This design was run with a modified .lib file in place of the original IHP SG13G2 PDK's. Gate delays, capacitances and power were changed (see the excerpt below), so these are not the results of the original IHP SG13G2. The PDK's .lef, .gds and wire RC files are unchanged.

===== src/rtl/note_display_pkg.sv =====
// Shared types and constants for the multiplexed note display: scan states,
// note codes and their active-low 7-segment patterns ({G,F,E,D,C,B,A}).
package note_display_pkg;

    typedef enum logic [1:0] {
        OFF  = 2'd0,
        GAP  = 2'd1,
        SHOW = 2'd2
    } state_e;

    localparam logic [3:0] NOTE_A     = 4'h0;
    localparam logic [3:0] NOTE_E     = 4'h1;
    localparam logic [3:0] NOTE_B     = 4'h2;
    localparam logic [3:0] NOTE_G     = 4'h3;
    localparam logic [3:0] NOTE_D     = 4'h4;
    localparam logic [3:0] NOTE_H     = 4'h5;
    localparam logic [3:0] NOTE_L     = 4'h6;
    localparam logic [3:0] NOTE_BLANK = 4'h7;
    localparam logic [3:0] NOTE_I     = 4'h8;
    localparam logic [3:0] NOTE_O     = 4'h9;

    localparam logic [6:0] SEG_A     = 7'b0001000;
    localparam logic [6:0] SEG_E     = 7'b0000110;
    localparam logic [6:0] SEG_B     = 7'b0000011;
    localparam logic [6:0] SEG_G     = 7'b0010000;
    localparam logic [6:0] SEG_D     = 7'b0100001;
    localparam logic [6:0] SEG_H     = 7'b0001001;
    localparam logic [6:0] SEG_L     = 7'b1000111;
    localparam logic [6:0] SEG_I     = 7'b1111001;
    localparam logic [6:0] SEG_O     = 7'b1000000;
    localparam logic [6:0] SEG_BLANK = 7'b1111111;

endpackage


===== src/rtl/note_seg_decode.sv =====
// Combinational note code -> active-low 7-segment pattern; codes 7 and 10..15
// are blank.
module note_seg_decode
    import note_display_pkg::*;
(
    input  logic [3:0] code_i,
    output logic [6:0] seg_n_o
);

    always_comb begin
        // NOTE: default assigned first so every path drives seg_n_o and no latch is inferred.
        seg_n_o = SEG_BLANK;
        case (code_i)
            NOTE_A:     seg_n_o = SEG_A;
            NOTE_E:     seg_n_o = SEG_E;
            NOTE_B:     seg_n_o = SEG_B;
            NOTE_G:     seg_n_o = SEG_G;
            NOTE_D:     seg_n_o = SEG_D;
            NOTE_H:     seg_n_o = SEG_H;
            NOTE_L:     seg_n_o = SEG_L;
            NOTE_BLANK: seg_n_o = SEG_BLANK;
            NOTE_I:     seg_n_o = SEG_I;
            NOTE_O:     seg_n_o = SEG_O;
            default:    seg_n_o = SEG_BLANK;
        endcase
    end

endmodule


===== src/rtl/note_display_scan.sv =====
// Time-multiplexed multi-digit note display: shadow-latched codes, per-digit
// blanking gap, registered seg/an/dp. Optional blinking via NOTE_DISPLAY_BLINK_EN.
module note_display_scan
    import note_display_pkg::*;
#(
    parameter int NUM_DIGITS   = 4,
    parameter int SCAN_DIV     = 100000,
    parameter int GAP_CYCLES   = 2,
`ifdef NOTE_DISPLAY_BLINK_EN
    parameter int BLINK_ROUNDS = 64,
`endif
    parameter int ACTIVE_LOW   = 1
) (
    input  logic                      clk,
    input  logic                      rst,
    input  logic [4*NUM_DIGITS-1:0]   codes,
    input  logic [NUM_DIGITS-1:0]     dp_in,
    input  logic                      load,
`ifdef NOTE_DISPLAY_BLINK_EN
    input  logic [NUM_DIGITS-1:0]     blink,
`endif
    output logic [6:0]                seg,
    output logic                      dp,
    output logic [NUM_DIGITS-1:0]     an
);

    localparam int IDX_W = (NUM_DIGITS > 1) ? $clog2(NUM_DIGITS) : 1;
    localparam int PRE_W = $clog2(SCAN_DIV + 1);
    localparam int GAP_W = $clog2(GAP_CYCLES + 1);

    localparam logic [IDX_W-1:0] IDX_LAST = IDX_W'(NUM_DIGITS - 1);
    localparam logic [PRE_W-1:0] PRE_LAST = PRE_W'(SCAN_DIV - 1);
    localparam logic [GAP_W-1:0] GAP_LAST = GAP_W'(GAP_CYCLES - 1);
    localparam logic             INV      = (ACTIVE_LOW == 0);

    state_e                         state_q, state_d;
    logic [IDX_W-1:0]               idx_q, idx_d;
    logic [PRE_W-1:0]               pre_q, pre_d;
    logic [GAP_W-1:0]               gap_q, gap_d;
    logic [NUM_DIGITS-1:0][3:0]     codes_q, codes_d;
    logic [NUM_DIGITS-1:0]          dps_q, dps_d;
    logic [6:0]                     seg_q;
    logic [NUM_DIGITS-1:0]          an_q;
    logic                           dp_q;

    // Active-low view of the outputs; polarity is applied at the output registers.
    logic [6:0]                     seg_n, dec_seg_n;
    logic [NUM_DIGITS-1:0]          an_n;
    logic                           dp_n;
    logic                           blank_digit;

    note_seg_decode u_decode (
        .code_i  (codes_q[idx_q]),
        .seg_n_o (dec_seg_n)
    );

`ifdef NOTE_DISPLAY_BLINK_EN
    localparam int RND_W = $clog2(BLINK_ROUNDS + 1);

    logic [RND_W-1:0] rounds_q;
    logic             phase_q;
    logic             round_wrap;

    assign round_wrap  = (state_q == SHOW) && (pre_q == PRE_LAST) && (idx_q == IDX_LAST);
    assign blank_digit = phase_q && blink[idx_q];

    always_ff @(posedge clk) begin
        if (rst) begin
            rounds_q <= '0;
            phase_q  <= 1'b0;
        end else if (round_wrap) begin
            if (rounds_q == RND_W'(BLINK_ROUNDS - 1)) begin
                rounds_q <= '0;
                phase_q  <= ~phase_q;
            end else begin
                rounds_q <= rounds_q + RND_W'(1);
            end
        end
    end
`else
    assign blank_digit = 1'b0;
`endif

    always_comb begin
        state_d = state_q;
        idx_d   = idx_q;
        pre_d   = pre_q;
        gap_d   = gap_q;
        codes_d = codes_q;
        dps_d   = dps_q;
        seg_n   = SEG_BLANK;
        an_n    = '1;
        dp_n    = 1'b1;

        // The shadow follows load in every state; only OFF also starts the scan.
        if (load) begin
            codes_d = codes;
            dps_d   = dp_in;
        end

        case (state_q)
            OFF: begin
                pre_d = '0;
                gap_d = '0;
                if (load) begin
                    state_d = GAP;
                    idx_d   = '0;
                end
            end
            GAP: begin
                if (gap_q == GAP_LAST) begin
                    gap_d   = '0;
                    state_d = SHOW;
                end else begin
                    gap_d = gap_q + GAP_W'(1);
                end
            end
            SHOW: begin
                an_n[idx_q] = 1'b0;
                if (!blank_digit) begin
                    seg_n = dec_seg_n;
                    dp_n  = ~dps_q[idx_q];
                end
                if (pre_q == PRE_LAST) begin
                    pre_d   = '0;
                    state_d = GAP;
                    idx_d   = (idx_q == IDX_LAST) ? '0 : idx_q + IDX_W'(1);
                end else begin
                    pre_d = pre_q + PRE_W'(1);
                end
            end
            default: state_d = OFF;
        endcase
    end

    always_ff @(posedge clk) begin
        if (rst) begin
            state_q <= OFF;
            idx_q   <= '0;
            pre_q   <= '0;
            gap_q   <= '0;
            // NOTE: the shadow storage is reset so a fresh start shows blanks, not stale codes.
            codes_q <= '1;
            dps_q   <= '0;
            seg_q   <= {7{~INV}};
            an_q    <= {NUM_DIGITS{~INV}};
            dp_q    <= ~INV;
        end else begin
            // NOTE: non-blocking so every register here sees the pre-edge values of the others.
            state_q <= state_d;
            idx_q   <= idx_d;
            pre_q   <= pre_d;
            gap_q   <= gap_d;
            codes_q <= codes_d;
            dps_q   <= dps_d;
            seg_q   <= seg_n ^ {7{INV}};
            an_q    <= an_n ^ {NUM_DIGITS{INV}};
            dp_q    <= dp_n ^ INV;
        end
    end

    assign seg = seg_q;
    assign an  = an_q;
    assign dp  = dp_q;

endmodule


===== config.mk =====
export PLATFORM = ihp-sg13g2
export DESIGN_NAME = note_display_scan
export DESIGN_NICKNAME = d
export VERILOG_FILES = /design/src/rtl/note_display_pkg.sv /design/src/rtl/note_seg_decode.sv /design/src/rtl/note_display_scan.sv
export SDC_FILE = /design/constraint.sdc
export NUM_CORES = 1
export LEC_CHECK = 0
export ABC_AREA = 1
export CELL_PAD_IN_SITES_DETAIL_PLACEMENT = 1
export CELL_PAD_IN_SITES_GLOBAL_PLACEMENT = 2
export CORE_AREA = 20 20 130 133
export CTS_CLUSTER_DIAMETER = 120
export CTS_CLUSTER_SIZE = 8
export DETAILED_ROUTE_END_ITERATION = 8
export DIE_AREA = 0 0 150 153
export DONT_BUFFER_PORTS = 1
export LIB_FILES = /design/modified/sg13g2_stdcell_typ_1p20V_25C.lib
export PLACE_DENSITY = 0.86
export SYNTH_ARGS = -nofsm -noshare
export SYNTH_HDL_FRONTEND = slang
export SYNTH_SLANG_ARGS = --single-unit
export TNS_END_PERCENT = 30

===== constraint.sdc =====
create_clock -name clk -period 2.5 [get_ports clk]
set_input_delay 0.25 -clock clk [delete_from_list [all_inputs] [get_ports clk]]
set_output_delay 0.25 -clock clk [all_outputs]
set_load 0.02 [all_outputs]

===== ihp-sg13g2_excerpts/config.mk =====
# Excerpt of ihp-sg13g2/config.mk
# A value set with ?= is a default, which the design's own settings replace.
export DONT_USE_CELLS += \
sg13g2_lgcp_1 \
sg13g2_sighold \
sg13g2_slgcp_1 \
sg13g2_dfrbp_2
export MIN_ROUTING_LAYER    ?= Metal2
export MAX_ROUTING_LAYER    ?= Metal5

===== ihp-sg13g2_excerpts/tech.lef =====
# Excerpt of ihp-sg13g2/lef/sg13g2_tech.lef
LAYER Metal1
  TYPE ROUTING ;
  DIRECTION HORIZONTAL ;
  PITCH 0.42 ;
  WIDTH 0.16 ;
END Metal1
LAYER Metal2
  TYPE ROUTING ;
  DIRECTION VERTICAL ;
  PITCH 0.48 ;
  WIDTH 0.20 ;
END Metal2
LAYER Metal3
  TYPE ROUTING ;
  DIRECTION HORIZONTAL ;
  PITCH 0.42 ;
  WIDTH 0.20 ;
END Metal3
LAYER Metal4
  TYPE ROUTING ;
  DIRECTION VERTICAL ;
  PITCH 0.48 ;
  WIDTH 0.20 ;
END Metal4
LAYER Metal5
  TYPE ROUTING ;
  DIRECTION HORIZONTAL ;
  PITCH 0.42 ;
  WIDTH 0.20 ;
END Metal5
# Excerpt of ihp-sg13g2/lef/sg13g2_stdcell.lef
SITE CoreSite
  CLASS CORE ;
  SIZE 0.48 BY 3.78 ;
END CoreSite

===== ihp-sg13g2_excerpts/setRC.tcl =====
# Excerpt of ihp-sg13g2/setRC.tcl
# Resistance in kohm and capacitance in pF, per um of wire. Final timing uses extracted values instead.
set_layer_rc -layer Metal2 -resistance 2.53519E-03 -capacitance 1.69121E-04
set_layer_rc -layer Metal3 -resistance 1.54329E-03 -capacitance 1.82832E-04
set_layer_rc -layer Metal4 -resistance 6.31424E-04 -capacitance 1.66454E-04
set_layer_rc -layer Metal5 -resistance 6.84051E-04 -capacitance 8.57431E-05
set_wire_rc -signal -resistance 2.07259E-03 -capacitance 1.73072E-04
set_wire_rc -clock -resistance 2.48603E-03 -capacitance 1.44812E-04

===== ihp-sg13g2_excerpts/modified/cells.lib =====
/* modified .lib (not the original values) */
/* Excerpt of the modified library that the flow read. It holds, for a selection of cell families,
   the type with the most instances after synthesis of the first run. Some cells of the worst setup
   path after synthesis of the first run are included. Delay tables are given for some arcs of that
   path, cut to the rows and columns near its slews and loads. Further tables are examples, with
   their first few index points only. Other cells, attributes and tables are omitted. */
/* /design/modified/sg13g2_stdcell_typ_1p20V_25C.lib (modified) */
library (sg13g2_stdcell_typ_1p20V_25C) {
  delay_model : table_lookup;
  capacitive_load_unit (1,pf);
  leakage_power_unit : "1pW";
  time_unit : "1ns";
  voltage_unit : "1V";
  input_threshold_pct_fall : 50;
  input_threshold_pct_rise : 50;
  nom_voltage : 1.2;
  output_threshold_pct_fall : 50;
  output_threshold_pct_rise : 50;
  slew_lower_threshold_pct_fall : 20;
  slew_lower_threshold_pct_rise : 20;
  slew_upper_threshold_pct_fall : 80;
  slew_upper_threshold_pct_rise : 80;
  power_lut_template (POWER_7x7ds1) {
    variable_1 : input_transition_time;
    variable_2 : total_output_net_capacitance;
  }
  lu_table_template (TIMING_DELAY_7x7ds1) {
    variable_1 : input_net_transition;
    variable_2 : total_output_net_capacitance;
  }
  power_lut_template (passive_POWER_7x1ds1) {
    variable_1 : input_transition_time;
  }
  cell (sg13g2_a21oi_1) {
    area : 9.072;
    cell_leakage_power : 116.767;
    pin (Y) {
      direction : "output";
      function : "!((A1*A2)+B1)";
      max_capacitance : 0.3;
      timing () {
        related_pin : "A1";
        timing_sense : negative_unate;
        timing_type : combinational;
        cell_rise (TIMING_DELAY_7x7ds1) {
          index_1 ("0.0186, 0.0966");
          index_2 ("0.001, 0.0234, 0.039");
          values ( \
            "0.0539467, 0.205508, 0.309046", \
            "0.083545, 0.242836, 0.346862" \
          );
        }
      }
    }
    pin (A1) {
      direction : "input";
      capacitance : 0.0030742;
    }
    pin (A2) {
      direction : "input";
      capacitance : 0.00311048;
    }
    pin (B1) {
      direction : "input";
      capacitance : 0.00293586;
    }
  }
  cell (sg13g2_and2_1) {
    area : 9.072;
    cell_leakage_power : 188.526;
    pin (X) {
      direction : "output";
      function : "(A*B)";
      max_capacitance : 0.3;
      timing () {
        related_pin : "A";
        timing_sense : positive_unate;
        timing_type : combinational;
        cell_rise (TIMING_DELAY_7x7ds1) {
          index_1 ("0.0186, 0.0966");
          index_2 ("0.001, 0.0234");
          values ( \
            "0.0603307, 0.122925", \
            "0.0896234, 0.153103" \
          );
        }
      }
    }
    pin (A) {
      direction : "input";
      capacitance : 0.00249171;
    }
    pin (B) {
      direction : "input";
      capacitance : 0.0024854;
    }
  }
  cell (sg13g2_buf_1) {
    area : 7.2576;
    cell_leakage_power : 151.134;
    pin (X) {
      direction : "output";
      function : "A";
      max_capacitance : 0.3;
      timing () {
        related_pin : "A";
        timing_sense : positive_unate;
        timing_type : combinational;
        cell_rise (TIMING_DELAY_7x7ds1) {
          index_1 ("0.0186, 0.0966, 0.174");
          index_2 ("0.001, 0.0234, 0.039");
          values ( \
            "0.0492039, 0.114162, 0.157302", \
            "0.0821446, 0.147736, 0.190946", \
            "0.10275, 0.169071, 0.2122" \
          );
        }
      }
    }
    pin (A) {
      direction : "input";
      capacitance : 0.00219549;
    }
  }
  cell (sg13g2_dfrbpq_1) {
    area : 48.9888;
    cell_leakage_power : 714.722;
    pin (Q) {
      direction : "output";
      function : "IQ";
      max_capacitance : 0.3;
      timing () {
        related_pin : "CLK";
        timing_sense : non_unate;
        timing_type : rising_edge;
        cell_rise (TIMING_DELAY_7x7ds1) {
          index_1 ("0.0186, 0.0966");
          index_2 ("0.001, 0.0234");
          values ( \
            "0.173506, 0.245927", \
            "0.21521, 0.288269" \
          );
        }
      }
    }
    pin (CLK) {
      direction : "input";
      capacitance : 0.00254811;
      internal_power () {
        rise_power (passive_POWER_7x1ds1) {
          index_1 ("0.0186, 0.0966");
          values ( \
            "0.00651761, 0.00628969" \
          );
        }
      }
    }
    pin (D) {
      direction : "input";
      capacitance : 0.00130605;
    }
    pin (RESET_B) {
      direction : "input";
      capacitance : 0.00467973;
    }
    ff (IQ,IQN) {
      clear : "RESET_B'";
      clocked_on : "CLK";
      next_state : "D";
    }
  }
  cell (sg13g2_inv_1) {
    area : 5.4432;
    cell_leakage_power : 115.296;
    pin (Y) {
      direction : "output";
      function : "!(A)";
      max_capacitance : 0.3;
      timing () {
        related_pin : "A";
        timing_sense : negative_unate;
        timing_type : combinational;
        cell_rise (TIMING_DELAY_7x7ds1) {
          index_1 ("0.0186, 0.0966, 0.174");
          index_2 ("0.001, 0.0234");
          values ( \
            "0.0191252, 0.0789541", \
            "0.0370451, 0.118462", \
            "0.0459971, 0.149758" \
          );
        }
      }
      internal_power () {
        related_pin : "A";
        rise_power (POWER_7x7ds1) {
          index_1 ("0.0186, 0.0966");
          index_2 ("0.001, 0.0234");
          values ( \
            "0.000971757, 0.00124962", \
            "0.000971469, 0.00109494" \
          );
        }
      }
    }
    pin (A) {
      direction : "input";
      capacitance : 0.00206456;
    }
  }
  cell (sg13g2_nand2_1) {
    area : 7.2576;
    cell_leakage_power : 117.806;
    pin (Y) {
      direction : "output";
      function : "!(A*B)";
      max_capacitance : 0.3;
      internal_power () {
        related_pin : "B";
        rise_power (POWER_7x7ds1) {
          index_1 ("0.0186, 0.0966, 0.174");
          index_2 ("0.001, 0.0234, 0.039");
          values ( \
            "0.00147698, 0.00158869, 0.00157", \
            "0.00136147, 0.00148561, 0.00148955", \
            "0.00144956, 0.00143892, 0.00146702" \
          );
        }
      }
    }
    pin (A) {
      direction : "input";
      capacitance : 0.00251076;
    }
    pin (B) {
      direction : "input";
      capacitance : 0.00259096;
    }
  }
  cell (sg13g2_nand3_1) {
    area : 9.072;
    pin (Y) {
      direction : "output";
      function : "!(A*B*C)";
      max_capacitance : 0.3;
      timing () {
        related_pin : "B";
        timing_sense : negative_unate;
        timing_type : combinational;
        cell_fall (TIMING_DELAY_7x7ds1) {
          index_1 ("0.0186, 0.0966");
          index_2 ("0.001, 0.0234, 0.039");
          values ( \
            "0.032522, 0.115072, 0.171803", \
            "0.0483735, 0.13607, 0.193086" \
          );
        }
      }
    }
    pin (A) {
      direction : "input";
      capacitance : 0.0025054;
    }
    pin (B) {
      direction : "input";
      capacitance : 0.00261826;
    }
    pin (C) {
      direction : "input";
      capacitance : 0.00259188;
    }
  }
  cell (sg13g2_nor2_1) {
    area : 7.2576;
    cell_leakage_power : 90.3866;
    pin (Y) {
      direction : "output";
      function : "!(A+B)";
      max_capacitance : 0.3;
    }
    pin (A) {
      direction : "input";
      capacitance : 0.00234132;
    }
    pin (B) {
      direction : "input";
      capacitance : 0.00224768;
    }
  }
  cell (sg13g2_nor2b_2) {
    area : 12.7008;
    pin (Y) {
      direction : "output";
      function : "!(A+!B_N)";
      max_capacitance : 0.6;
      timing () {
        related_pin : "A";
        timing_sense : negative_unate;
        timing_type : combinational;
        cell_rise (TIMING_DELAY_7x7ds1) {
          index_1 ("0.0186, 0.0966");
          index_2 ("0.001, 0.0468");
          values ( \
            "0.0221198, 0.120181", \
            "0.0369398, 0.145615" \
          );
        }
      }
    }
    pin (A) {
      direction : "input";
      capacitance : 0.00436717;
    }
    pin (B_N) {
      direction : "input";
      capacitance : 0.00206396;
    }
  }
  cell (sg13g2_o21ai_1) {
    area : 9.072;
    cell_leakage_power : 207.69;
    pin (Y) {
      direction : "output";
      function : "!((A1+A2)*B1)";
      max_capacitance : 0.3;
      timing () {
        related_pin : "A2";
        timing_sense : negative_unate;
        timing_type : combinational;
        cell_rise (TIMING_DELAY_7x7ds1) {
          index_1 ("0.0186, 0.0966");
          index_2 ("0.001, 0.0234, 0.039");
          values ( \
            "0.0345054, 0.127655, 0.191004", \
            "0.0518595, 0.148675, 0.212232" \
          );
        }
      }
    }
    pin (A1) {
      direction : "input";
      capacitance : 0.00323669;
    }
    pin (A2) {
      direction : "input";
      capacitance : 0.00320698;
    }
    pin (B1) {
      direction : "input";
      capacitance : 0.00308124;
    }
  }
  cell (sg13g2_tiehi) {
    area : 7.2576;
    cell_leakage_power : 119.616;
    pin (L_HI) {
      direction : "output";
      function : "1";
    }
  }
  cell (sg13g2_xor2_1) {
    area : 14.5152;
    cell_leakage_power : 271.681;
    pin (X) {
      direction : "output";
      function : "(A^B)";
      max_capacitance : 0.3;
      timing () {
        related_pin : "A";
        timing_sense : non_unate;
        timing_type : combinational;
        cell_rise (TIMING_DELAY_7x7ds1) {
          index_1 ("0.0186, 0.0966, 0.174");
          index_2 ("0.001, 0.0234");
          values ( \
            "0.0522663, 0.169694", \
            "0.0777322, 0.199153", \
            "0.0933165, 0.223951" \
          );
        }
      }
    }
    pin (A) {
      direction : "input";
      capacitance : 0.00430895;
    }
    pin (B) {
      direction : "input";
      capacitance : 0.00385171;
    }
  }
}

# results with the modified .lib
### After elaboration in Yosys (flattened, before gate mapping)

Memories as Yosys holds them, arrays and structs flattened. A register that Yosys moved wholly into a read port is not among the register bits.
Cells that the tools add are included.

| word-level totals | value |
|---|---|
| register bits | 48 |
| memory bits (read-only) | 112 |
| word-level logic and storage cells | 53 |
| memories kept | 1 |

Memory list:

| memory | words | bits a word | rd ports | clocked after Yosys merged registers in | write ports | line | RTL |
|---|---|---|---|---|---|---|---|
| (no name shown) | 16 | 7 | 1 | 1 | 0 | note_seg_decode.sv:13 | `case (code_i)` |

| operators by class | value |
|---|---|
| add/sub/neg operators | 3 |
| magnitude comparators | 2 |
| equal/unequal tests | 8 |
| mux-type cells | 18 |
| bitwise logic cells | 3 |
| reduce and logical (&&, ||, !) cells | 7 |

Operators with widths:

| kind | count |
|---|---|
| 17-bit one-hot mux with 2 select lines | 1 |
| 17-bit by 1-bit adder with 17-bit output, second input constant | 1 |
| 17-bit == test, second input constant | 1 |
| 17-bit 2-to-1 mux | 1 |
| 2-bit 2-to-1 mux | 7 |
| 4-bit binary-select mux with 2-bit select | 1 |
| 2-bit one-hot mux with 2 select lines | 2 |
| 2-bit inequality test, second input constant | 3 |
| 2-bit one-hot mux with 3 select lines | 1 |
| 3-bit AND reduction | 2 |
| 2-bit by 1-bit adder with 2-bit output, second input constant | 2 |
| 2-bit by 1-bit == test with 1-bit output, second input constant | 2 |
| 2-bit == test, second input constant | 2 |
| 4-bit 2-to-1 mux | 1 |
| 4-bit NOT | 1 |
| 2-bit nonzero test | 2 |
| 2-bit by 3-bit less-than comparator with 1-bit output, second input constant | 1 |
| 1-bit binary-select mux with 2-bit select | 1 |
| 1-bit demux with 2-bit select | 1 |
| 2-bit by 1-bit >= comparator with 1-bit output, second input constant | 1 |
| 2-bit logical NOT | 1 |
| 1-bit 2-to-1 mux | 2 |
| 1-bit NOT | 2 |
| 2-bit OR reduction | 1 |
| 1-bit logical AND | 1 |

### Logic depth before layout (Yosys ltp)

Gate-level depths: netlist of the first run.

| depth | value |
|---|---|
| depth after elaboration | 5 |
| gate-level depth with buffers | 13 |
| mapped depth without buffers | 13 |

### Hierarchy

From an unflattened synthesis of the first run, not the netlist that was laid out.

| unflattened totals | value |
|---|---|
| cell total of the unflattened synthesis | 352 |
| area total of the unflattened synthesis | 5,069.3 um2 |

Modules (own cells, without submodules):

| module | times used | cells an instance | area an instance (um2) | seq. area each (um2) |
|---|---|---|---|---|
| note_display_scan | 1 | 321 | 4,833.4 | 2,694.4 |
| note_seg_decode | 1 | 31 | 235.9 | 0.0 |

### Worst setup path after synthesis of the first run

No wires, ideal clock.

| timing | value |
|---|---|
| path kind | reg2reg |
| from | register pre_q[1] |
| to | register pre_q[16] |
| setup time | 128 ps |
| arrival | 842 ps |
| data required time | 2,372 ps |
| setup slack | 1,531 ps |
| cell stages (with the launch flop) | 10 |
| path through | dfrbpq_1 -> nand3_1 -> nor2b_2 -> nand4_1 -> nor3_2 -> nand4_1 -> nor2_2 -> nand4_1 -> o21ai_1 -> nor2b_2 |

| between the ends | value |
|---|---|
| cells in the longest elaborated chain, start to end | 3 |
| elaborated cells between the ends (all ways) | 4 |
| classes of those cells | add/sub: 1; eq/ne: 1; mux: 2 |

Ends and longest elaborated chain:

| what | line | RTL |
|---|---|---|
| start, declared | note_display_scan.sv:38 | `logic [PRE_W-1:0] pre_q, pre_d;` |
| start signal, assigned | note_display_scan.sv:152 | `pre_q <= pre_d;` |
| 17-bit by 1-bit adder with 17-bit output or 17-bit == test (tied branches) | note_display_scan.sv:129, note_display_scan.sv:124 |  |
| 17-bit 2-to-1 mux * | note_display_scan.sv:124 | `if (pre_q == PRE_LAST) begin` |
| 17-bit one-hot mux with 2 select lines * | note_display_scan.sv:101 | `case (state_q)` |

Every way passes the cells marked *; elsewhere a longest branch is shown, timed or not.
A chain may end at the register's enable or synchronous reset.

### Worst setup path in the final report of the first run

Same ends and word-level chain as after synthesis.

### Cells and area after synthesis of the first run, for the excerpt's cell types

Instances and area:

| cell | count | total area (um2) |
|---|---|---|
| nand2_1 | 88 | 638.7 |
| inv_1 | 62 | 337.5 |
| dfrbpq_1 | 55 | 2,694.4 |
| nand3_1 | 37 | 335.7 |
| o21ai_1 | 36 | 326.6 |
| nor2_1 | 20 | 145.2 |
| a21oi_1 | 12 | 108.9 |
| buf_1 | 10 | 72.6 |
| nor2b_2 | 2 | 25.4 |
| xor2_1 | 1 | 14.5 |
| and2_1 | 1 | 9.1 |
| tiehi | 1 | 7.3 |
| other types (11) | 20 | 223.1 |
| total | 345 | 4,938.8 |

### Cell delays on the worst setup path before layout of the first run

No wires, ideal clock.

| start of the path | value |
|---|---|
| path kind | reg2reg |
| clock arrival at the launching flip-flop | 0.0000 ns |

Arc by arc:

| cell | timing arc | transitions | input transition (ns) | load (pF) | arc delay (ns) | output arrival (ns) |
|---|---|---|---|---|---|---|
| dfrbpq_1 | CLK to Q | rise to rise | 0.0000 | 0.0127 | 0.2014 | 0.2014 |
| nand3_1 | B to Y | rise to fall | 0.0691 | 0.0123 | 0.0860 | 0.2874 |
| nor2b_2 | A to Y | fall to rise | 0.0781 | 0.0085 | 0.0507 | 0.3382 |
| nand4_1 | A to Y | rise to fall | 0.0453 | 0.0113 | 0.0912 | 0.4294 |
| nor3_2 | C to Y | fall to rise | 0.0978 | 0.0104 | 0.0817 | 0.5111 |
| nand4_1 | A to Y | rise to fall | 0.0800 | 0.0092 | 0.0884 | 0.5995 |
| nor2_2 | B to Y | fall to rise | 0.0865 | 0.0072 | 0.0511 | 0.6506 |
| nand4_1 | A to Y | rise to fall | 0.0426 | 0.0080 | 0.0742 | 0.7248 |
| o21ai_1 | A2 to Y | fall to rise | 0.0776 | 0.0021 | 0.0523 | 0.7771 |
| nor2b_2 | B_N to Y | rise to rise | 0.0392 | 0.0013 | 0.0644 | 0.8415 |

| at the end point | value |
|---|---|
| arrival | 0.8415 ns |
| data required time | 2.3722 ns |
| setup slack | 1.5306 ns |

# results with the modified .lib
==> results of run 1 <==
## metal layers
metal | routed length (um) | global-route usage
Metal2 | 4410 | 0.126
Metal3 | 3870 | 0.0905
Metal4 | 25 | 0
Metal5 | 0 | 0
## area by class of cell
class | instances | area share
clock buffer | 10 | 0.0255
timing repair buffer | 10 | 0.0133
multi-input combinational | 217 | 0.334
sequential | 55 | 0.493
inverter | 62 | 0.0617
tie | 55 | 0.0730
## worst max-delay path by stage
stage / to / slack, ns
2_1_floorplan: pre_q[16] / 1.53
6_report: pre_q[16] / 1.32
5_1_grt: seg[5] / 1.16
3_3_place_gp: pre_q[16] / 1.34
4_1_cts: pre_q[16] / 1.30
3_5_place_dp: pre_q[16] / 1.32
## through the flow
step	worst slack (ns)	area, um2
after CTS	1.30	5470
after floorplan	1.53	5330
after global placement	1.34	5330
after detailed placement	1.32	5330
final	1.32	5470
after global routing	1.16	5470
## power by group through the flow
stage          logic, mW  clock network (mW)  registers, mW
3_5_place_dp       0.189                   0          0.737
5_1_grt            0.221               0.303          0.730
6_report           0.186               0.250          0.727
2_1_floorplan      0.137                   0          0.729
4_1_cts            0.190               0.267          0.727
3_3_place_gp       0.185                   0          0.735
## cell usage after synthesis, drive strengths merged
library cell   n  area share
tiehi          1      0.0015
a221oi         1      0.0029
nand3         37       0.068
o21ai         36       0.066
nand2b         2      0.0037
nand4          5       0.011
inv           62       0.068
a22oi          1      0.0022
nor2b          4      0.0088
nand2         88        0.13
a21o           2      0.0051
a21oi         12       0.022
xor2           1      0.0029
dfrbpq        55        0.55
buf           10       0.015
nor3           2      0.0051
nor4           3      0.0066
nor2          21       0.032
and2           1      0.0018
nand3b         1      0.0026
## worst reg2reg max path, stage delays in order (launching register included)
cell and delay (ns):
dfrbpq_1 0.25, nand3_1 0.11, nor2b_2 0.07, nand4_1 0.12, nor3_2 0.10, nand4_1 0.12
nor2_2 0.06, nand4_1 0.09, o21ai_1 0.06, nor2b_2 0.07
## cell families after synthesis
| kind of cell | after synthesis | share of synthesized area |
|---|---|---|
| simple gates | 164 | 0.269 |
| buf+inv | 72 | 0.0830 |
| flops | 55 | 0.546 |
| compound gates | 52 | 0.0985 |
| xor+xnor | 1 | 0.00294 |
| other cells | 1 | 0.00147 |
## state kept, by name, indices dropped and copies added, names as in the netlist
name     flops
pre_q       17
state_q      2
seg          7
dps_q        4
codes_q     16
an           4
dp           1
gap_q        2
idx_q        2
==> metrics.md, run 1 <==
| Metric | Value |
|---|---|
| Status | completed |
| Drt wl/cell | 20.3 um |
| CP bufs+invs | 0 |
| Slew HR | 0.916 |
| Setup Buffers After CTS | 0 |
| Largest net degree at the start of global routing | 24 |
| First-pass GRT wire length | 14000 um |
| Internal | 0.824 mW |
| Full die area | 23000 um2 |
| Mapped Cells | 345 |
| RSZ-0062 raised after global routing | false |
| Layout filler cell count | 890 |
| Mapped Area | 4940 um2 |
| CTS tree | built |
| YS warnings | 1 |
| Comb power frac | 0.160 |
| Crit-path slowest cell | dfrbpq_1 |
| Multi-input logic area | 1830 um2 |
| Fin crit period | 1.18 ns |
| Tap cells | 0 |
| Clk sinks | 55 |
| Worst r2r path cells | 9 |
| Clock share of power | 0.215 |
| ANT cells | 0 |
| Clk pin slew, worst setup/hold paths | 0.05 ns |
| Crit path capture type | flip-flop |
| Final ANT Viol Nets | 0 |
| Commonest non-fill, non-tap cell in the layout | nand2_1 |
| Nets | 433 |
| Crit share post-route | 0.472 |
| Maximum ir drop on the vdd rail | 1.73 mV |
| Post-Syn Area per Cell | 14.3 um2 |
| Storage element area | 2690 um2 |
| Initial antenna violation count | 0 |
| Core ar. | 12000 um2 |
| Reg-to-reg startpoint | pre_q[1] |
| Worst skew pair latency | 0.24 ns |
| Share of layout cells above drive strength 1 | 0.0342 |
| Max-cap violations | 0 |
| Via count of the routed design | 2165 |
| Setup TNS | 0 ns |
| I/O pins | 35 |
| Fin. Hold Viols | 0 |
| FF+latch count, synth | 55 |
| Starting Density | 0.412 |
| Core Util, Final | 0.456 |
| WP data required | 2.61 ns |
| Vias in the first global route | 2339 |
| Post-CTS Hold Buffers | 0 |
| Total gr overflow | 0 |
| Root Buffer | buf_4 |
| Worst hold start | rst |
| Worst Setup SP | pre_q[1] |
| FF-to-FF setup slack | 1.32 ns |
| Peak Freq | 0.847 GHz |
| Std-Cell Rows | 29 |
| Final setup vio count | 0 |
| WS Path Type | reg -> reg |
| Power Dens Cells | 213 nW/um2 |
| Max Root-Sink Buffers | 2 |
| NetSw | 0.338 mW |
| Final Max Slew Viols | 0 |
| Starting DRT DRC Count | 56 |
| CP peak stage delay | 0.25 ns |
| Leakage | 748 nW |
| Post_cts resized | 0 |
| Port bufs | 0 |
| Die X | 150 um |
| Number of cells on the critical path | 9 |
| Reg-to-Reg End | pre_q[16] |
| CTS buffer count | 9 |
| Clk_skew | 0.0105 ns |
| Area grow syn2layout | 10.8% |
| H-tree depth | 3 |
| Inst Count DP | 399 |
| CP delay by family, top | simple AND/OR/NAND/NOR gates |
| Arrival @ worst endpoint | 1.29 ns |
| Max-fanout violation count | 0 |
| Drt drc | 0 |
| Fin cells | 409 |
| Fin Hold WS | 0.0589 ns |
| Register area share after synthesis | 0.546 |
| Crit Path Max Fanout | 4 |
| Hold path depth | 1 |
| Most frequent cells in the layout | nand2_1, inv_1, dfrbpq_1, tiehi, nand3_1 |
| Sequential share of power | 0.625 |
| Distinct cells, synth | 23 |
| Min-delay worst type | in -> reg |
| Final total power | 1.16 mW |
| GP Congestion | 0.493 |
| Worst path cell trace | nand3_1 > nor2b_2 > nand4_1 > nor3_2 > nand4_1 > nor2_2 > nand4_1 > o21ai_1 > nor2b_2 |
| Hpwl dp | 6560 um |
| Critical path launch point type | flip-flop |
| Die height | 153 um |
| Hold Path Sink | pre_q[1] |
| Routed vias/inst | 5.29 |
| Crit path top cell by count | nand4_1 |
| Worst slew pin tran | 0.211 ns |
| Total Wirelength | 8310 um |
| Switch share | 0.291 |
| DRT Pass-1 Iters | 4 |
| All-layer global routing usage | 0.0533 |
No activity file was read; power rests on OpenSTA's default activity.
==> run 2: changes to the inputs <==
CORE_AREA = 20 20 134 137   (was 20 20 130 133)
DIE_AREA = 0 0 154 157   (was 0 0 150 153)
PLACE_DENSITY = 0.81   (was 0.86)
clock period = 1.2 ns   (was 2.5 ns; I/O delays follow)
# results with the modified .lib
==> metrics.md, run 2 (synthesized netlist as in run 1, its figures left out) <==
| Metric | Value |
|---|---|
| Status | completed (unchanged) |
| H-tree depth | 3 (unchanged) |
| Die X | 154 um (was 150 um) |
| Metal3 routed wirelength | 4100 um (was 3870 um) |
| Multi-input logic area | 1840 um2 (was 1830 um2) |
| Setup slack after layout | 0.115 ns (was 1.32 ns) |
| Inst Count DP | 408 (was 399) |
| Max-cap violations | 0 (unchanged) |
| Nets | 478 (was 433) |
| WL Metal4 | 43 um (was 25 um) |
| Die height | 157 um (was 153 um) |
| Commonest non-fill, non-tap cell in the layout | nand2_1 (unchanged) |
| DRT Metal2 WL | 5190 um (was 4410 um) |
| Vias in the first global route | 2459 (was 2339) |
| Leakage | 797 nW (was 748 nW) |
| Starting DRT DRC Count | 82 (was 56) |
| Worst slew pin tran | 0.195 ns (was 0.211 ns) |
| Fin cells | 454 (was 409) |
| RSZ-0062 raised after global routing | true (was false) |
| Drt drc | 0 (unchanged) |
| Critical path launch point type | flip-flop (unchanged) |
| Fin Hold WS | 0.0595 ns (was 0.0589 ns) |
| Clk sinks | 55 (unchanged) |
| Power Dens Cells | 413 nW/um2 (was 213 nW/um2) |
| Full die area | 24200 um2 (was 23000 um2) |
| Core Util, Final | 0.468 (was 0.456) |
| Min-delay worst type | in -> reg (unchanged) |
| Final ANT Viol Nets | 0 (unchanged) |
| Core ar. | 12900 um2 (was 12000 um2) |
| Hpwl dp | 6870 um (was 6560 um) |
| Drt wl/cell | 20.6 um (was 20.3 um) |
| Reg with most FFs | pre_q (unchanged) |
| Via count of the routed design | 2316 (was 2165) |
| Storage element area | 2700 um2 (was 2690 um2) |
| I/O pins | 35 (unchanged) |
| GP Congestion | 0.496 (was 0.493) |
| Final Cell Area | 6040 um2 (was 5470 um2) |
| DRT Pass-1 Iters | 4 (unchanged) |
| Max-fanout violation count | 0 (unchanged) |
| Crit share post-route | 0.904 (was 0.472) |
| Placement Cell Area | 5400 um2 (was 5330 um2) |
| CTS tree | built (unchanged) |
| Area grow syn2layout | 22.2% (was 10.8%) |
| Starting Density | 0.383 (was 0.412) |
| First-pass GRT wire length | 14900 um (was 14000 um) |
| Crit path capture type | flip-flop (unchanged) |
| Arrival @ worst endpoint | 1.19 ns (was 1.29 ns) |
| Clk pin slew, worst setup/hold paths | 0.05 ns (about the same) |
| Routed vias/inst | 5.10 (was 5.29) |
| Tap cells | 0 (unchanged) |
| Share of layout cells above drive strength 1 | 0.0507 (was 0.0342) |
| Clk_skew | 0.00593 ns (was 0.0105 ns) |
| Fin crit period | 1.08 ns (was 1.18 ns) |
| Crit Path Max Fanout | 4 (unchanged) |
| Worst slack at placement | 0.0186 ns (was 1.32 ns) |
| Layout filler cell count | 948 (was 890) |
| Worst skew pair latency | 0.23 ns (was 0.24 ns) |
| Worst r2r path cells | 9 (unchanged) |
| Most frequent cells in the layout | nand2_1, inv_1, tiehi (was nand2_1, inv_1, dfrbpq_1, tiehi, nand3_1) |
| Port bufs | 0 (unchanged) |
| Setup TNS | 0 ns (unchanged) |
| ANT cells | 0 (unchanged) |
| Max FFs per register | 17 (unchanged) |
| Initial antenna violation count | 0 (unchanged) |
| Final setup vio count | 0 (unchanged) |
| Maximum ir drop on the vdd rail | 4.41 mV (was 1.73 mV) |
| Root Buffer | buf_4 (unchanged) |
| CTS buffer count | 9 (unchanged) |
| Peak Freq | 0.922 GHz (was 0.847 GHz) |
| All-layer global routing usage | 0.0539 (was 0.0533) |
| Std-Cell Rows | 30 (was 29) |
| Max Root-Sink Buffers | 2 (unchanged) |
| WS Path Type | reg -> reg (unchanged) |
| WP data required | 1.31 ns (was 2.61 ns) |
| Total gr overflow | 0 (unchanged) |
| Slew HR | 0.922 (was 0.916) |
| Fin. Hold Viols | 0 (unchanged) |
| Largest net degree at the start of global routing | 20 (was 24) |
| Total Wirelength | 9340 um (was 8310 um) |
| Hold path depth | 3 (was 1) |
| Final total power | 2.49 mW (was 1.16 mW) |
| Final Max Slew Viols | 0 (unchanged) |
-- run 2: critical path, cell delays in order, from the launching register on --
cell and delay, ns:
dfrbpq_2 0.22, nand3_1 0.07, nor2b_2 0.06, nand4_1 0.12, nor3_2 0.11, nand4_1 0.11, nor2_2 0.06, nand4_1 0.09
o21ai_1 0.07, nor2b_2 0.07
-- run 2: per-layer routing --
layer | global-route usage | share of wire
Metal2 | 0.137 | 0.56
Metal3 | 0.0853 | 0.44
Metal5 | 0 | 0
Metal4 | 0 | 0.0046
-- run 2: worst paths after layout --
| kind | startpoint | to | slack, ns |
|---|---|---|---|
| worst max-delay path | pre_q[2] | pre_q[16] | 0.12 |
| worst min-delay path | rst | pre_q[4] | 0.06 |
| worst max register to register | pre_q[2] | pre_q[16] | 0.12 |
| worst min register to register | gap_q[1] | gap_q[1] | 0.28 |
-- run 2: repair_timing --
| action | in CTS | in global routing |
|---|---|---|
| hold buffers | 21 | 3 |
| endpoints found under the setup margin | 0 | 9 |
| setup buffers | 0 | 9 |
| resized for setup | 0 | 8 |
| endpoints found under the hold margin | 25 | 2 |
-- run 2: report_power, final --
part | internal (mW) | switching (mW)
registers | 1.47 | 0.0450
clock network | 0.155 | 0.376
logic | 0.120 | 0.323
total | 1.75 | 0.744
-- run 2: area by class of cell --
cell class | count | share of cell area
tie | 55 | 0.0661
timing repair buffer | 55 | 0.102
clock buffer | 10 | 0.0231
sequential | 55 | 0.448
multi-input combinational | 217 | 0.304
inverter | 62 | 0.0562
==> run 3: changes to the inputs <==
PLACE_DENSITY = 0.78   (was 0.81)
# results with the modified .lib
==> metrics.md, run 3 (synthesized netlist as in run 1, its figures left out) <==
| Metric | Value |
|---|---|
| Std-Cell Rows | 30 (unchanged) |
| All-layer global routing usage | 0.0540 (was 0.0539) |
| Clk pin slew, worst setup/hold paths | 0.05 ns (about the same) |
| Comb power frac | 0.182 (was 0.178) |
| Die height | 157 um (unchanged) |
| GP Congestion | 0.487 (was 0.496) |
| Fin crit period | 1.10 ns (was 1.08 ns) |
| Internal | 1.75 mW (about the same) |
| Peak Freq | 0.913 GHz (was 0.922 GHz) |
| Status | completed (unchanged) |
| Max-fanout violation count | 0 (unchanged) |
| Worst skew pair latency | 0.23 ns (about the same) |
| Worst hold start | load (was rst) |
| Total Wirelength | 9380 um (was 9340 um) |
| Via count of the routed design | 2317 (was 2316) |
| Clock share of power | 0.210 (was 0.213) |
| Max FFs per register | 17 (unchanged) |
| WP data required | 1.31 ns (about the same) |
| Largest net degree at the start of global routing | 20 (unchanged) |
| Share of layout cells above drive strength 1 | 0.0471 (was 0.0507) |
| H-tree depth | 3 (unchanged) |
| Setup TNS | 0 ns (unchanged) |
| Crit path capture type | flip-flop (unchanged) |
| Sequential share of power | 0.608 (was 0.609) |
| Die X | 154 um (unchanged) |
| Critical path launch point type | flip-flop (unchanged) |
| ANT cells | 0 (unchanged) |
| Switch share | 0.299 (about the same) |
| CTS buffer count | 9 (unchanged) |
| Reg with most FFs | pre_q (unchanged) |
| Root Buffer | buf_4 (unchanged) |
| Final Max Slew Viols | 0 (unchanged) |
| Leakage | 816 nW (was 797 nW) |
| Routed vias/inst | 5.20 (was 5.10) |
| Arrival @ worst endpoint | 1.20 ns (was 1.19 ns) |
| Vias in the first global route | 2431 (was 2459) |
| Clk_skew | 0.0100 ns (was 0.00593 ns) |
| Fin cells | 446 (was 454) |
| First-pass GRT wire length | 14900 um (about the same) |
| Starting DRT DRC Count | 85 (was 82) |
| Clk sinks | 55 (unchanged) |
| Most frequent cells in the layout | nand2_1, inv_1, tiehi (unchanged) |
| Slew HR | 0.924 (was 0.922) |
| Full die area | 24200 um2 (unchanged) |
| Port bufs | 0 (unchanged) |
| Tap cells | 0 (unchanged) |
| Area grow syn2layout | 20.4% (was 22.2%) |
| Maximum ir drop on the vdd rail | 8.19 mV (was 4.41 mV) |
| Final Cell Area | 5950 um2 (was 6040 um2) |
| CTS tree | built (unchanged) |
| Crit Path Max Fanout | 4 (unchanged) |
| Core ar. | 12900 um2 (unchanged) |
| Final total power | 2.49 mW (about the same) |
| Max Root-Sink Buffers | 2 (unchanged) |
| Nets | 470 (was 478) |
| WS Path Type | reg -> reg (unchanged) |
| Drt drc | 0 (unchanged) |
| Layout filler cell count | 929 (was 948) |
| Max-cap violations | 0 (unchanged) |
| Fin. Hold Viols | 0 (unchanged) |
| Initial antenna violation count | 0 (unchanged) |
| Placement Cell Area | 5380 um2 (was 5400 um2) |
| Starting Density | 0.383 (unchanged) |
| Final setup vio count | 0 (unchanged) |
| DRT Pass-1 Iters | 4 (unchanged) |
| Commonest non-fill, non-tap cell in the layout | nand2_1 (unchanged) |
| I/O pins | 35 (unchanged) |
| Worst slew pin tran | 0.191 ns (was 0.195 ns) |
| NetSw | 0.744 mW (about the same) |
| Crit share post-route | 0.913 (was 0.904) |
| Min-delay worst type | in -> reg (unchanged) |
| Worst Setup SP | pre_q[1] (was pre_q[2]) |
| Power Dens Cells | 419 nW/um2 (was 413 nW/um2) |
| Reg-to-reg startpoint | pre_q[1] (was pre_q[2]) |
| Hpwl dp | 6940 um (was 6870 um) |
| Final ANT Viol Nets | 0 (unchanged) |
| Drt wl/cell | 21.0 um (was 20.6 um) |
| Total gr overflow | 0 (unchanged) |
| Inst Count DP | 406 (was 408) |
run 3: cell types whose count changed in the layout (fill, tap and decap cells not counted), sizes merged:
cell         previous run  this run
dlygate4sd3            24        21
buf                    41        36
run 3: power by group through the flow:
stage | combinational [mW] | clock, mW | sequential (mW)
after floorplan | 0.286 | 0 | 1.52
after global placement | 0.403 | 0 | 1.53
after detailed placement | 0.412 | 0 | 1.53
after CTS | 0.446 | 0.559 | 1.51
after global routing | 0.536 | 0.613 | 1.52
final | 0.453 | 0.522 | 1.52
run 3: metrics by stage:
step,hold slack (ns),utilization,setup WS [ns]
after floorplan,0.173,-,0.231
after global placement,0.178,0.417,0.0319
after detailed placement,0.180,0.417,0.00949
after CTS,0.00449,0.455,0.0242
after global routing,0.00344,0.461,-0.00294
final,0.0115,0.461,0.105
run 3: worst max-delay path, cell delays in order (launching register included):
cell	delay, ns
dfrbpq_2	0.23
nand3_1	0.06
nor2b_2	0.05
nand4_1	0.12
nor3_2	0.11
nand4_1	0.11
nor2_2	0.06
nand4_1	0.09
o21ai_1	0.06
nor2b_2	0.07
run 3: layer usage:
metal / wire length, um / track usage / up-vias
Metal5: 0 / 0 / -
Metal4: 44 / 0 / 0
Metal3: 4240 / 0.0846 / 10
Metal2: 5100 / 0.138 / 1024
Metal1: - / - / 1283
run 3: worst paths after layout:
kind              slack (ns)  cells past startpoint   endpoint
setup / recovery        0.10                      9  pre_q[16]
hold / removal          0.01                      2   dps_q[2]
setup reg to reg        0.10                      9  pre_q[16]
hold reg to reg         0.29                      2   gap_q[1]
run 3: layout make-up:
| cell class | instances | area, um2 | area share |
|---|---|---|---|
| Multi-Input combinational cell | 217 | 1830 | 0.309 |
| Clock buffer | 10 | 140 | 0.0235 |
| Timing Repair Buffer | 47 | 532 | 0.0894 |
| Tie cell | 55 | 399 | 0.0671 |
| Inverter | 62 | 339 | 0.0571 |
| Sequential cell | 55 | 2700 | 0.454 |
run 3: what timing repair did:
item | CTS | global route
setup endpoints to repair | 1 | 5
setup buffers | 0 | 6
pin swaps | 0 | 2
hold buffers | 21 | 0
hold endpoints to repair | 25 | 0
gates resized for setup | 1 | 6
cloned | 0 | 0
